**src/rtl/hazard_pkg.sv**
```systemverilog
// Shared constants and enums for the hazard/forwarding control block.
package hazard_pkg;

  localparam int NUM_REGS   = 8;
  localparam int WORD_SIZE  = 32;
  localparam int NUM_STAGES = 6;

  typedef enum logic [2:0] {
    ST_FETCH,
    ST_DECODE,
    ST_EXECUTE,
    ST_MEM1,
    ST_MEM2,
    ST_WB
  } stage_e;

  typedef enum logic [1:0] {
    HZ_RUN,
    HZ_MEM_WAIT,
    HZ_ERROR
  } hz_state_e;

endpackage

```
**src/rtl/hazard_scoreboard.sv**
```systemverilog
// Producer shift table plus nearest-producer match for both Decode sources.
module hazard_scoreboard #(
  parameter int NUM_REGS = 8,
  parameter int DEPTH    = 4,
  localparam int RB      = $clog2(NUM_REGS),
  localparam int SB      = $clog2(DEPTH)
) (
  input  logic          clk_i,
  input  logic          rst_i,
  input  logic          adv_i,
  input  logic          ins_valid_i,
  input  logic [RB-1:0] ins_rd_i,
  input  logic          ins_load_i,
  input  logic [RB-1:0] src_x_i,
  input  logic          use_x_i,
  input  logic [RB-1:0] src_y_i,
  input  logic          use_y_i,
  output logic          hit_x_o,
  output logic          load_x_o,
  output logic [SB-1:0] slot_x_o,
  output logic          hit_y_o,
  output logic          load_y_o,
  output logic [SB-1:0] slot_y_o
);
  import hazard_pkg::*;

  logic [DEPTH-1:0]         valid_q;
  logic [DEPTH-1:0]         ld_q;
  logic [DEPTH-1:0][RB-1:0] rd_q;

  always_ff @(posedge clk_i) begin
    if (rst_i) begin
      valid_q <= '0;
      ld_q    <= '0;
      rd_q    <= '0;
    end else if (adv_i) begin
      valid_q <= {valid_q[DEPTH-2:0], ins_valid_i};
      ld_q    <= {ld_q[DEPTH-2:0], ins_load_i};
      rd_q    <= {rd_q[DEPTH-2:0], ins_rd_i};
    end
  end

  // Scan oldest to youngest so the nearest producer wins.
  always_comb begin
    hit_x_o  = 1'b0;
    load_x_o = 1'b0;
    slot_x_o = '0;
    hit_y_o  = 1'b0;
    load_y_o = 1'b0;
    slot_y_o = '0;
    for (int i = DEPTH-1; i >= 0; i--) begin
      if (valid_q[i] && rd_q[i] == src_x_i) begin
        hit_x_o  = 1'b1;
        load_x_o = ld_q[i];
        slot_x_o = SB'(i);
      end
      if (valid_q[i] && rd_q[i] == src_y_i) begin
        hit_y_o  = 1'b1;
        load_y_o = ld_q[i];
        slot_y_o = SB'(i);
      end
    end
    if (!use_x_i || src_x_i == RB'(NUM_REGS-1)) begin
      hit_x_o  = 1'b0;
      load_x_o = 1'b0;
      slot_x_o = '0;
    end
    if (!use_y_i || src_y_i == RB'(NUM_REGS-1)) begin
      hit_y_o  = 1'b0;
      load_y_o = 1'b0;
      slot_y_o = '0;
    end
  end

endmodule

```
**src/rtl/hazard_unit.sv**
```systemverilog
// Pipeline hazard control: forwarding select, load-use, memory wait,
// flush and timeout, with a saturating stall-cycle counter.
module hazard_unit #(
  parameter int NUM_REGS        = hazard_pkg::NUM_REGS,
  parameter int DEPTH           = 4,
  parameter int LOAD_READY_SLOT = 2,
  parameter int MAX_WAIT        = 15,
  parameter int NUM_STAGES      = hazard_pkg::NUM_STAGES,
  localparam int RB             = $clog2(NUM_REGS),
  localparam int SB             = $clog2(DEPTH),
  localparam int WB             = $clog2(MAX_WAIT+1)
) (
  input  logic                  Clock,
  input  logic                  Reset,
  input  logic                  dec_valid,
  input  logic [RB-1:0]         dec_rX,
  input  logic [RB-1:0]         dec_rY,
  input  logic                  dec_use_x,
  input  logic                  dec_use_y,
  input  logic                  dec_wb,
  input  logic                  dec_load,
  input  logic                  branch_taken,
  input  logic                  mem_req,
  input  logic                  DataDone,
  output logic [NUM_STAGES-1:0] stall_vec,
  output logic [NUM_STAGES-1:0] bubble_vec,
  output logic                  fwd_x_en,
  output logic                  fwd_y_en,
  output logic [SB-1:0]         fwd_x_slot,
  output logic [SB-1:0]         fwd_y_slot,
  output logic                  mem_timeout,
  output logic [15:0]           stall_cycles
);
  import hazard_pkg::*;

  localparam logic [1:0] S_RUN      = HZ_RUN;
  localparam logic [1:0] S_MEM_WAIT = HZ_MEM_WAIT;
  localparam logic [1:0] S_ERROR    = HZ_ERROR;

  logic [1:0]    state_q, state_d;
  logic [WB-1:0] cnt_q, cnt_d, cnt_inc;
  logic          tmo_q, tmo_d;
  logic [15:0]   scnt_q, scnt_d;

  logic          hit_x, load_x, hit_y, load_y;
  logic [SB-1:0] slot_x, slot_y;
  logic          run, mw, err, pend;
  logic          x_lu, y_lu, flush, lu, adv, ins_valid;

  assign run = state_q == S_RUN;
  assign mw  = state_q == S_MEM_WAIT;
  assign err = state_q == S_ERROR;

  // Pending covers the first missed cycle in RUN, so the stall is
  // visible the same cycle DataDone fails to arrive.
  assign pend  = ((run && mem_req) || mw) && !DataDone;
  assign flush = !err && !pend && branch_taken;

  assign x_lu = hit_x && load_x && int'(slot_x) < LOAD_READY_SLOT;
  assign y_lu = hit_y && load_y && int'(slot_y) < LOAD_READY_SLOT;
  assign lu   = !err && !pend && !flush && (x_lu || y_lu);

  assign adv       = !err && !pend;
  assign ins_valid = dec_valid && dec_wb && !flush && !lu;

  hazard_scoreboard #(
    .NUM_REGS (NUM_REGS),
    .DEPTH    (DEPTH)
  ) u_sb (
    .clk_i       (Clock),
    .rst_i       (Reset),
    .adv_i       (adv),
    .ins_valid_i (ins_valid),
    .ins_rd_i    (dec_rX),
    .ins_load_i  (dec_load),
    .src_x_i     (dec_rX),
    .use_x_i     (dec_use_x),
    .src_y_i     (dec_rY),
    .use_y_i     (dec_use_y),
    .hit_x_o     (hit_x),
    .load_x_o    (load_x),
    .slot_x_o    (slot_x),
    .hit_y_o     (hit_y),
    .load_y_o    (load_y),
    .slot_y_o    (slot_y)
  );

  assign fwd_x_en   = !Reset && hit_x && !x_lu;
  assign fwd_y_en   = !Reset && hit_y && !y_lu;
  assign fwd_x_slot = slot_x;
  assign fwd_y_slot = slot_y;

  always_comb begin
    stall_vec  = '0;
    bubble_vec = '0;
    if (Reset) begin
      stall_vec  = '0;
    end else if (err) begin
      stall_vec  = '1;
    end else if (pend) begin
      stall_vec[int'(ST_FETCH)]   = 1'b1;
      stall_vec[int'(ST_DECODE)]  = 1'b1;
      stall_vec[int'(ST_EXECUTE)] = 1'b1;
      stall_vec[int'(ST_MEM1)]    = 1'b1;
      bubble_vec[int'(ST_MEM2)]   = 1'b1;
    end else if (flush) begin
      bubble_vec[int'(ST_FETCH)]  = 1'b1;
      bubble_vec[int'(ST_DECODE)] = 1'b1;
    end else if (lu) begin
      stall_vec[int'(ST_FETCH)]    = 1'b1;
      stall_vec[int'(ST_DECODE)]   = 1'b1;
      bubble_vec[int'(ST_EXECUTE)] = 1'b1;
    end
  end

  always_comb begin
    state_d = state_q;
    cnt_d   = cnt_q;
    tmo_d   = tmo_q;
    cnt_inc = run ? WB'(1) : cnt_q + WB'(1);
    if (err) begin
      state_d = S_ERROR;
    end else if (pend) begin
      cnt_d = cnt_inc;
      if (cnt_inc == WB'(MAX_WAIT)) begin
        state_d = S_ERROR;
        tmo_d   = 1'b1;
      end else begin
        state_d = S_MEM_WAIT;
      end
    end else begin
      state_d = S_RUN;
      cnt_d   = '0;
    end
  end

  always_comb begin
    scnt_d = scnt_q;
    if (|stall_vec && scnt_q != 16'hFFFF) begin
      scnt_d = scnt_q + 16'd1;
    end
  end

  always_ff @(posedge Clock) begin
    if (Reset) begin
      state_q <= S_RUN;
      cnt_q   <= '0;
      tmo_q   <= 1'b0;
      scnt_q  <= '0;
    end else begin
      state_q <= state_d;
      cnt_q   <= cnt_d;
      tmo_q   <= tmo_d;
      scnt_q  <= scnt_d;
    end
  end

  assign mem_timeout  = tmo_q;
  assign stall_cycles = scnt_q;

endmodule
```
**config.mk**
```make
export PLATFORM = ihp-sg13g2
export DESIGN_NAME = hazard_unit
export DESIGN_NICKNAME = d
export VERILOG_FILES = /design/src/rtl/hazard_pkg.sv /design/src/rtl/hazard_scoreboard.sv /design/src/rtl/hazard_unit.sv
export SDC_FILE = /design/constraint.sdc
export NUM_CORES = 1
export LEC_CHECK = 0
export ABC_CLOCK_PERIOD_IN_PS = 2900
export BUFFER_PORTS_ARGS = -buffer_cell sg13g2_buf_1
export CORE_UTILIZATION = 50
export CTS_BUF_LIST = sg13g2_buf_4 sg13g2_buf_8
export CTS_CLUSTER_DIAMETER = 80
export DETAILED_ROUTE_END_ITERATION = 12
export PLACE_DENSITY = 0.77
export SYNTH_ARGS = -nofsm -noshare
export SYNTH_HDL_FRONTEND = slang
export SYNTH_SLANG_ARGS = --single-unit
```
**constraint.sdc**
```tcl
create_clock -name Clock -period 2.9 [get_ports Clock]
set_clock_uncertainty 0.1 [all_clocks]
set_input_delay 0.58 -clock Clock [delete_from_list [all_inputs] [get_ports Clock]]
set_output_delay 0.58 -clock Clock [all_outputs]
set_load 0.05 [all_outputs]
```
==> impl_metrics.csv, run 1 <==
group,metric,value,unit
status,run_status,"completed",
global_routing,grt_util_all_layers,0.0704,
power,comb_power_share,0.073,
sta,fanout_violations,0,
synth,syn-cell-area,0.00450,mm^2
setup_path,start_point_of_the_critical_path,"dec_rY[0]",
setup_path,cp_max_fo,5,
hold_path,whs_path_depth,2,
setup_path,timing.critical_path.max_delay_family,"simple AND/OR/NAND/NOR gates",
detailed_routing,routed_wl_metal4,247,um
floorplanning,ioPinCount,51,
detailed_routing,route.antenna.remaining_nets,0,
synth,synthesis.instances,297,
sta,finalCritPeriodShare,0.874,
clock_tree,ctsHtreeMaxLevel,3,
detailed_routing,drcViolationCount,0,
setup_path,timing.critical_path.slowest_cell_delay,0.25,ns
synth,library_cell_with_the_highest_instance_count_after_synthesis,"nand2_1",
detailed_routing,via_count,2212,
placement,io_buffers,48,
clock_tree,cts.root.buffer_cell,"buf_4",
synth,yosysUniqueCellTypes,36,
synth,post-synth-top-area-fraction,0.447,
clock_tree,ctsResizeCount,0,
hold_path,min_to,"mem_timeout",
setup_path,crit_path_cell_trace,"buf_1, xnor2_1, nand4_1, mux2_1, a22oi_1, nor2b_1, or2_1, buf_1",
global_routing,via_count_of_the_first_global_routing_pass,2178,
setup_path,crit_top_cell,"buf_1",
setup_path,crit_buf_inv,2,
hold_path,hold_path.class,"reg -> reg",
synth,synth_top_flop_cell,"dfrbpq_1",
clock_tree,clock_tree_from_tritoncts,"done",
cells_and_area,area.growth.synth_to_final,17.3,%
power,p_clk_frac,0.230,
power,cellInternalPower,0.923,mW
sta,unrepaired_setup_endpoints_after_global_routing,"false",
global_routing,grt_antenna_before_repair,0,
placement,detailedPlacementHpwl,6720,um
setup_path,required_time_at_the_endpoint_of_the_critical_path,2.22,ns
synth,synth-seq-cells,41,
detailed_routing,firstDrtPassIters,4,
synth,post_synth_main_area_contributors,"dfrbpq_1, nand2_1, xnor2_1",
detailed_routing,metal2_length,4300,um
placement,preCtsSetupSlack,0.392,ns
synth,synth.cells.most_frequent,"nand2_1, dfrbpq_1, a21oi_1, xnor2_1, inv_1",
synth,postSynthAreaPerCell,15.1,um^2
floorplanning,die_y,130,um
setup_path,reg2regPathDepth,8,
synth,synth_largest_area_cell,"dfrbpq_1",
synth,synth.yosys.warnings,1,
clock_tree,buffer_count_from_post_cts_setup_fixing,0,
setup_path,crit_slowest_cell,"nand4_1",
clock_tree,cts_made_buffers,9,
sta,finalSetupViolCount,0,
sta,final-hold-violation-count,0,
setup_path,worstSetupEndpointType,"output port",
setup_path,critical_path_class,"in -> out",
hold_path,min-delay-start,"mem_timeout",
floorplanning,site_rows,24,
setup_path,startpoint_type,"primary input",
floorplanning,floorplan.core_area,0.00858,mm^2
clock_tree,cts_num_sinks,41,
synth,register_area_share_after_synthesis,0.447,
detailed_routing,wl_metal3,3780,um
detailed_routing,vias_per_cell,5.53,
sta,holdWs,0.200,ns
clock_tree,clock_slew_seen_by_the_registers_of_the_worst_setup_and_hold_paths,0.04,ns
global_routing,grt.overflow.total,0,
setup_path,worst_ep_arrival_time,1.85,ns
floorplanning,die_area,0.0169,mm^2
floorplanning,floorplan.initialDensity,0.524,
job,drv.max_cap_violation_count,0,
detailed_routing,detail_route.wl_per_cell,20.8,um
sta,fmaxAchievable,0.395,GHz
floorplanning,tap_cells,0,
power,worst_ir_drop_vdd,1.45,mV
clock_tree,clk_path_buf_depth,2,
cells_and_area,finish.net_count,411,
placement,final_replace_weighted_congestion,0.587,
sta,setup_slack,0.365,ns
cells_and_area,drive_above_1_share,0.0500,
clock_tree,cts_hold_buffers,0,
cells_and_area,finalNonFillerCells,400,
setup_path,rr_startpoint,"stall_cycles[2]",
setup_path,critical_register_to_register_path_endpoint,"stall_cycles[10]",
global_routing,maximum_number_of_pins_on_one_net_before_global_route_repair,9,
setup_path,worst-r2r-setup-slack,0.98,ns
cells_and_area,antenna-diode-count,0,
sta,slew_violations,0,
clock_tree,clkLatencyLatePin,0.24,ns
sta,worst_slew_margin_relative_to_its_limit,0.863,
sta,tns,0,ns
sta,post-route-min-period,2.53,ns
global_routing,grt_pass1_wl,13600,um
detailed_routing,drt_wl_total,8330,um
placement,dp_cells,384,
power,p_leak,222,nW
floorplanning,chipWidth,130,um
power,power_per_cell_area,214,mW/mm^2
power,pwr-share-seq,0.696,
detailed_routing,number_of_drc_markers_in_iteration_0,97,
sta,tightestPinTransition,0.344,ns
power,power.switching_fraction,0.180,
power,switchingPower,0.203,mW
[stage by stage]
| stage | power (mW) | util | cell area [um^2] |
|---|---|---|---|
| CTS | 1.13 | 0.615 | 5270 |
| global placement | 0.874 | 0.595 | 5110 |
| detailed placement | 0.876 | 0.595 | 5110 |
| floorplan | 0.853 | - | 4800 |
| global route | 1.17 | 0.615 | 5270 |
| finish | 1.13 | 0.615 | 5270 |
[how the worst max path moves through the flow]
stage	to	slack [ns]	cells after the start
5_1_grt	stall_vec[1]	0.23	8
4_1_cts	stall_vec[0]	0.38	8
6_report	stall_vec[0]	0.37	8
2_1_floorplan	stall_vec[1]	0.18	7
3_3_place_gp	stall_vec[0]	0.44	8
3_5_place_dp	stall_vec[0]	0.39	8
[registers in the layout, summed over array words and instances, names as in the netlist]
register and count:
cnt_q 4, mem_timeout 1, stall_cycles 16, state_q 2, u_sb.ld_q 2, u_sb.rd_q 12, u_sb.valid_q 4
[power by group through the flow]
stage                     registers [mW]  clock network, mW  logic, mW
after floorplan                    0.794                  0     0.0589
final                              0.785              0.260     0.0825
after global routing               0.785              0.293     0.0921
after detailed placement           0.795                  0     0.0810
after CTS                          0.784              0.267     0.0813
after global placement             0.795                  0     0.0789
[area by class of cell]
cell class	instances	area, um^2
Clock buffer	9	131
Clock inverter	7	38.1
Fill cell	480	3300
Inverter	16	87.1
Multi-Input combinational cell	221	2240
Sequential cell	41	2010
Tie cell	43	312
Timing Repair Buffer	63	457
[cells in the final DEF (no fill, tap or decap)]
cell type / instances
nand2b_1: 4
nand2_1: 52
a21oi_1: 29
a21o_1: 3
tiehi: 41
or3_1: 1
and2_1: 5
or3_2: 1
nor4_1: 4
or4_1: 1
nor2b_1: 11
xnor2_1: 24
inv_1: 23
buf_1: 63
and4_1: 4
nor2_1: 13
nand4_1: 13
and2_2: 2
xor2_1: 3
nand2_2: 2
nor3_2: 1
a21oi_2: 1
a22oi_1: 3
dfrbpq_1: 41
tielo: 2
buf_4: 9
nand3b_1: 1
and3_1: 4
nand3_1: 8
and3_2: 2
mux2_1: 7
or2_1: 2
nor3_1: 6
and4_2: 2
o21ai_1: 12
[cell families after synthesis]
kind of cell | count (synthesis) | share of synthesized area
buffers and inverters | 33 | 0.0520
flip-flops | 41 | 0.447
other | 2 | 0.00323
XOR/XNOR | 27 | 0.0871
AO/OA/AOI/OAI | 48 | 0.102
multiplexers | 7 | 0.0282
AND/OR/NAND/NOR | 139 | 0.281
[worst register-to-register path, stage by stage, from the launching register on]
cell      delay [ns]
dfrbpq_1        0.22
and4_2          0.24
and4_1          0.25
nand4_1         0.22
and4_1          0.18
or3_2           0.23
buf_1           0.13
nand4_1         0.07
mux2_1          0.16
[routing by layer]
layer | GRT usage | part of all wire | vias up
Metal5 | 0 | 0 | -
Metal4 | 0 | 0.030 | 0
Metal3 | 0.111 | 0.45 | 43
Metal2 | 0.180 | 0.52 | 978
Metal1 | - | - | 1191
Note: power is estimated with default switching activity, not from simulation.
==> inputs of run 2 (changes only) <==
--- a/config.mk
+++ b/config.mk
@@ -11,7 +11,7 @@
 export CTS_BUF_LIST = sg13g2_buf_4 sg13g2_buf_8
 export CTS_CLUSTER_DIAMETER = 80
 export DETAILED_ROUTE_END_ITERATION = 12
-export PLACE_DENSITY = 0.77
+export PLACE_DENSITY_LB_ADDON = 0.1
 export SYNTH_ARGS = -nofsm -noshare
 export SYNTH_HDL_FRONTEND = slang
 export SYNTH_SLANG_ARGS = --single-unit
==> impl_metrics.csv, run 2 (same netlist as run 1, synthesis figures left out) <==
group,metric,value,unit
status,run_status,"completed",
global_routing,grt_antenna_before_repair,0,
cells_and_area,largest_reg_flops,16,
clock_tree,ctsHtreeMaxLevel,3,
power,switchingPower,0.203,mW
clock_tree,cts_hold_buffers,0,
global_routing,metal2_usage,0.177,
clock_tree,cts_made_buffers,9,
cells_and_area,area.growth.synth_to_final,16.8,%
setup_path,startpoint_type,"primary input",
clock_tree,cts.root.buffer_cell,"buf_4",
sta,holdWs,0.211,ns
floorplanning,chipWidth,130,um
sta,post-route-min-period,2.53,ns
floorplanning,ioPinCount,51,
global_routing,top_usage_layer,"Metal2",
placement,preCtsSetupSlack,0.392,ns
detailed_routing,drt_wl_total,8460,um
cells_and_area,finalNonFillerCells,397,
cells_and_area,finish.net_count,408,
detailed_routing,firstDrtPassIters,4,
cells_and_area,layout.cells.most_common,"buf_1",
floorplanning,tap_cells,0,
sta,fmaxAchievable,0.396,GHz
sta,fanout_violations,0,
power,power_per_cell_area,214,mW/mm^2
sta,unrepaired_setup_endpoints_after_global_routing,"false",
global_routing,grt_pass1_wl,13700,um
global_routing,grt.overflow.total,0,
cells_and_area,fill_cells,497,
clock_tree,clock_tree_from_tritoncts,"done",
power,power.switching_fraction,0.180,
detailed_routing,number_of_drc_markers_in_iteration_0,105,
detailed_routing,vias_per_cell,5.47,
clock_tree,clkLatencyLatePin,0.23,ns
hold_path,hold_path.class,"reg -> reg",
clock_tree,clk_path_buf_depth,2,
global_routing,via_count_of_the_first_global_routing_pass,2237,
global_routing,grtUsagemetal4,0.000275,
floorplanning,floorplan.initialDensity,0.524,
sta,tightestPinTransition,0.442,ns
global_routing,maximum_number_of_pins_on_one_net_before_global_route_repair,9,
setup_path,worstSetupEndpointType,"output port",
floorplanning,floorplan.core_area,0.00858,mm^2
sta,slew_violations,0,
placement,detailedPlacementHpwl,6730,um
detailed_routing,drcViolationCount,0,
setup_path,required_time_at_the_endpoint_of_the_critical_path,2.22,ns
sta,tns,0,ns
floorplanning,die_area,0.0169,mm^2
sta,finalSetupViolCount,0,
cells_and_area,seq_area,0.00201,mm^2
cells_and_area,antenna-diode-count,0,
sta,final-hold-violation-count,0,
clock_tree,buffer_count_from_post_cts_setup_fixing,0,
sta,finalCritPeriodShare,0.871,
clock_tree,cts_num_sinks,41,
detailed_routing,route.antenna.remaining_nets,0,
setup_path,critical_path_class,"in -> out",
clock_tree,clock_slew_seen_by_the_registers_of_the_worst_setup_and_hold_paths,0.04,ns
cells_and_area,final_cell_mix,"buf_1, nand2_1, dfrbpq_1, tiehi, a21oi_1",
global_routing,grt_util_all_layers,0.0714,
cells_and_area,drive_above_1_share,0.0504,
setup_path,cp_max_fo,5,
power,cellInternalPower,0.923,mW
sta,worst_slew_margin_relative_to_its_limit,0.824,
global_routing,use_metal3,0.116,
placement,io_buffers,48,
sta,setup_slack,0.374,ns
detailed_routing,detail_route.wl_per_cell,21.3,um
job,drv.max_cap_violation_count,0,
placement,final_replace_weighted_congestion,0.508,
placement,dp_cells,381,
power,worst_ir_drop_vdd,2.23,mV
clock_tree,ctsResizeCount,0,
floorplanning,site_rows,24,
power,report.power.total,1.13,mW
setup_path,worst_ep_arrival_time,1.85,ns
detailed_routing,via_count,2171,
cells_and_area,footprint_of_the_multi_input_gates,0.00224,mm^2
floorplanning,die_y,130,um
power,p_clk_frac,0.230,
power,pwr-share-seq,0.697,
power,p_leak,222,nW
power,comb_power_share,0.073,
run 2: metrics by stage:
stage                util  instance area, um^2
global placement    0.593                 5080
detailed placement  0.593                 5080
CTS                 0.612                 5250
finish              0.612                 5250
floorplan               -                 4800
global route        0.612                 5250
run 2: worst paths after layout:
| check | depth (start not counted) | endpoint | slack (ns) | startpoint |
|---|---|---|---|---|
| worst max register to register | 8 | stall_cycles[6] | 0.95 | stall_cycles[2] |
| worst max-delay path | 8 | stall_vec[1] | 0.37 | dec_rY[2] |
| worst min-delay path | 2 | mem_timeout | 0.21 | mem_timeout |
| worst min register to register | 2 | mem_timeout | 0.21 | mem_timeout |
run 2: final cells by class:
type,instances,area share
Multi-Input combinational cell,221,0.427
Sequential cell,41,0.382
Timing Repair Buffer,60,0.0829
Tie cell,43,0.0594
Clock buffer,9,0.0249
Inverter,16,0.0166
Clock inverter,7,0.00725
run 2: critical path, stage by stage:
cell and delay [ns]:
buf_1 0.14, xnor2_1 0.13, nand4_1 0.24, mux2_1 0.20, a22oi_1 0.12, nor2b_1 0.12
or2_1 0.10, buf_1 0.21
run 2: layer usage:
| metal | wire length (um) | up-vias | part of all wire |
|---|---|---|---|
| Metal2 | 4430 | 957 | 0.52 |
| Metal1 | - | 1182 | - |
| Metal4 | 164 | 2 | 0.019 |
| Metal5 | 6 | - | 0.00071 |
| Metal3 | 3860 | 30 | 0.46 |
run 2: power by group through the flow:
| stage | sequential (mW) | combinational [mW] | clock (mW) |
|---|---|---|---|
| 2_1_floorplan | 0.794 | 0.0589 | 0 |
| 3_3_place_gp | 0.795 | 0.0788 | 0 |
| 3_5_place_dp | 0.795 | 0.0812 | 0 |
| 4_1_cts | 0.785 | 0.0816 | 0.264 |
| 5_1_grt | 0.785 | 0.0918 | 0.291 |
| 6_report | 0.785 | 0.0824 | 0.258 |
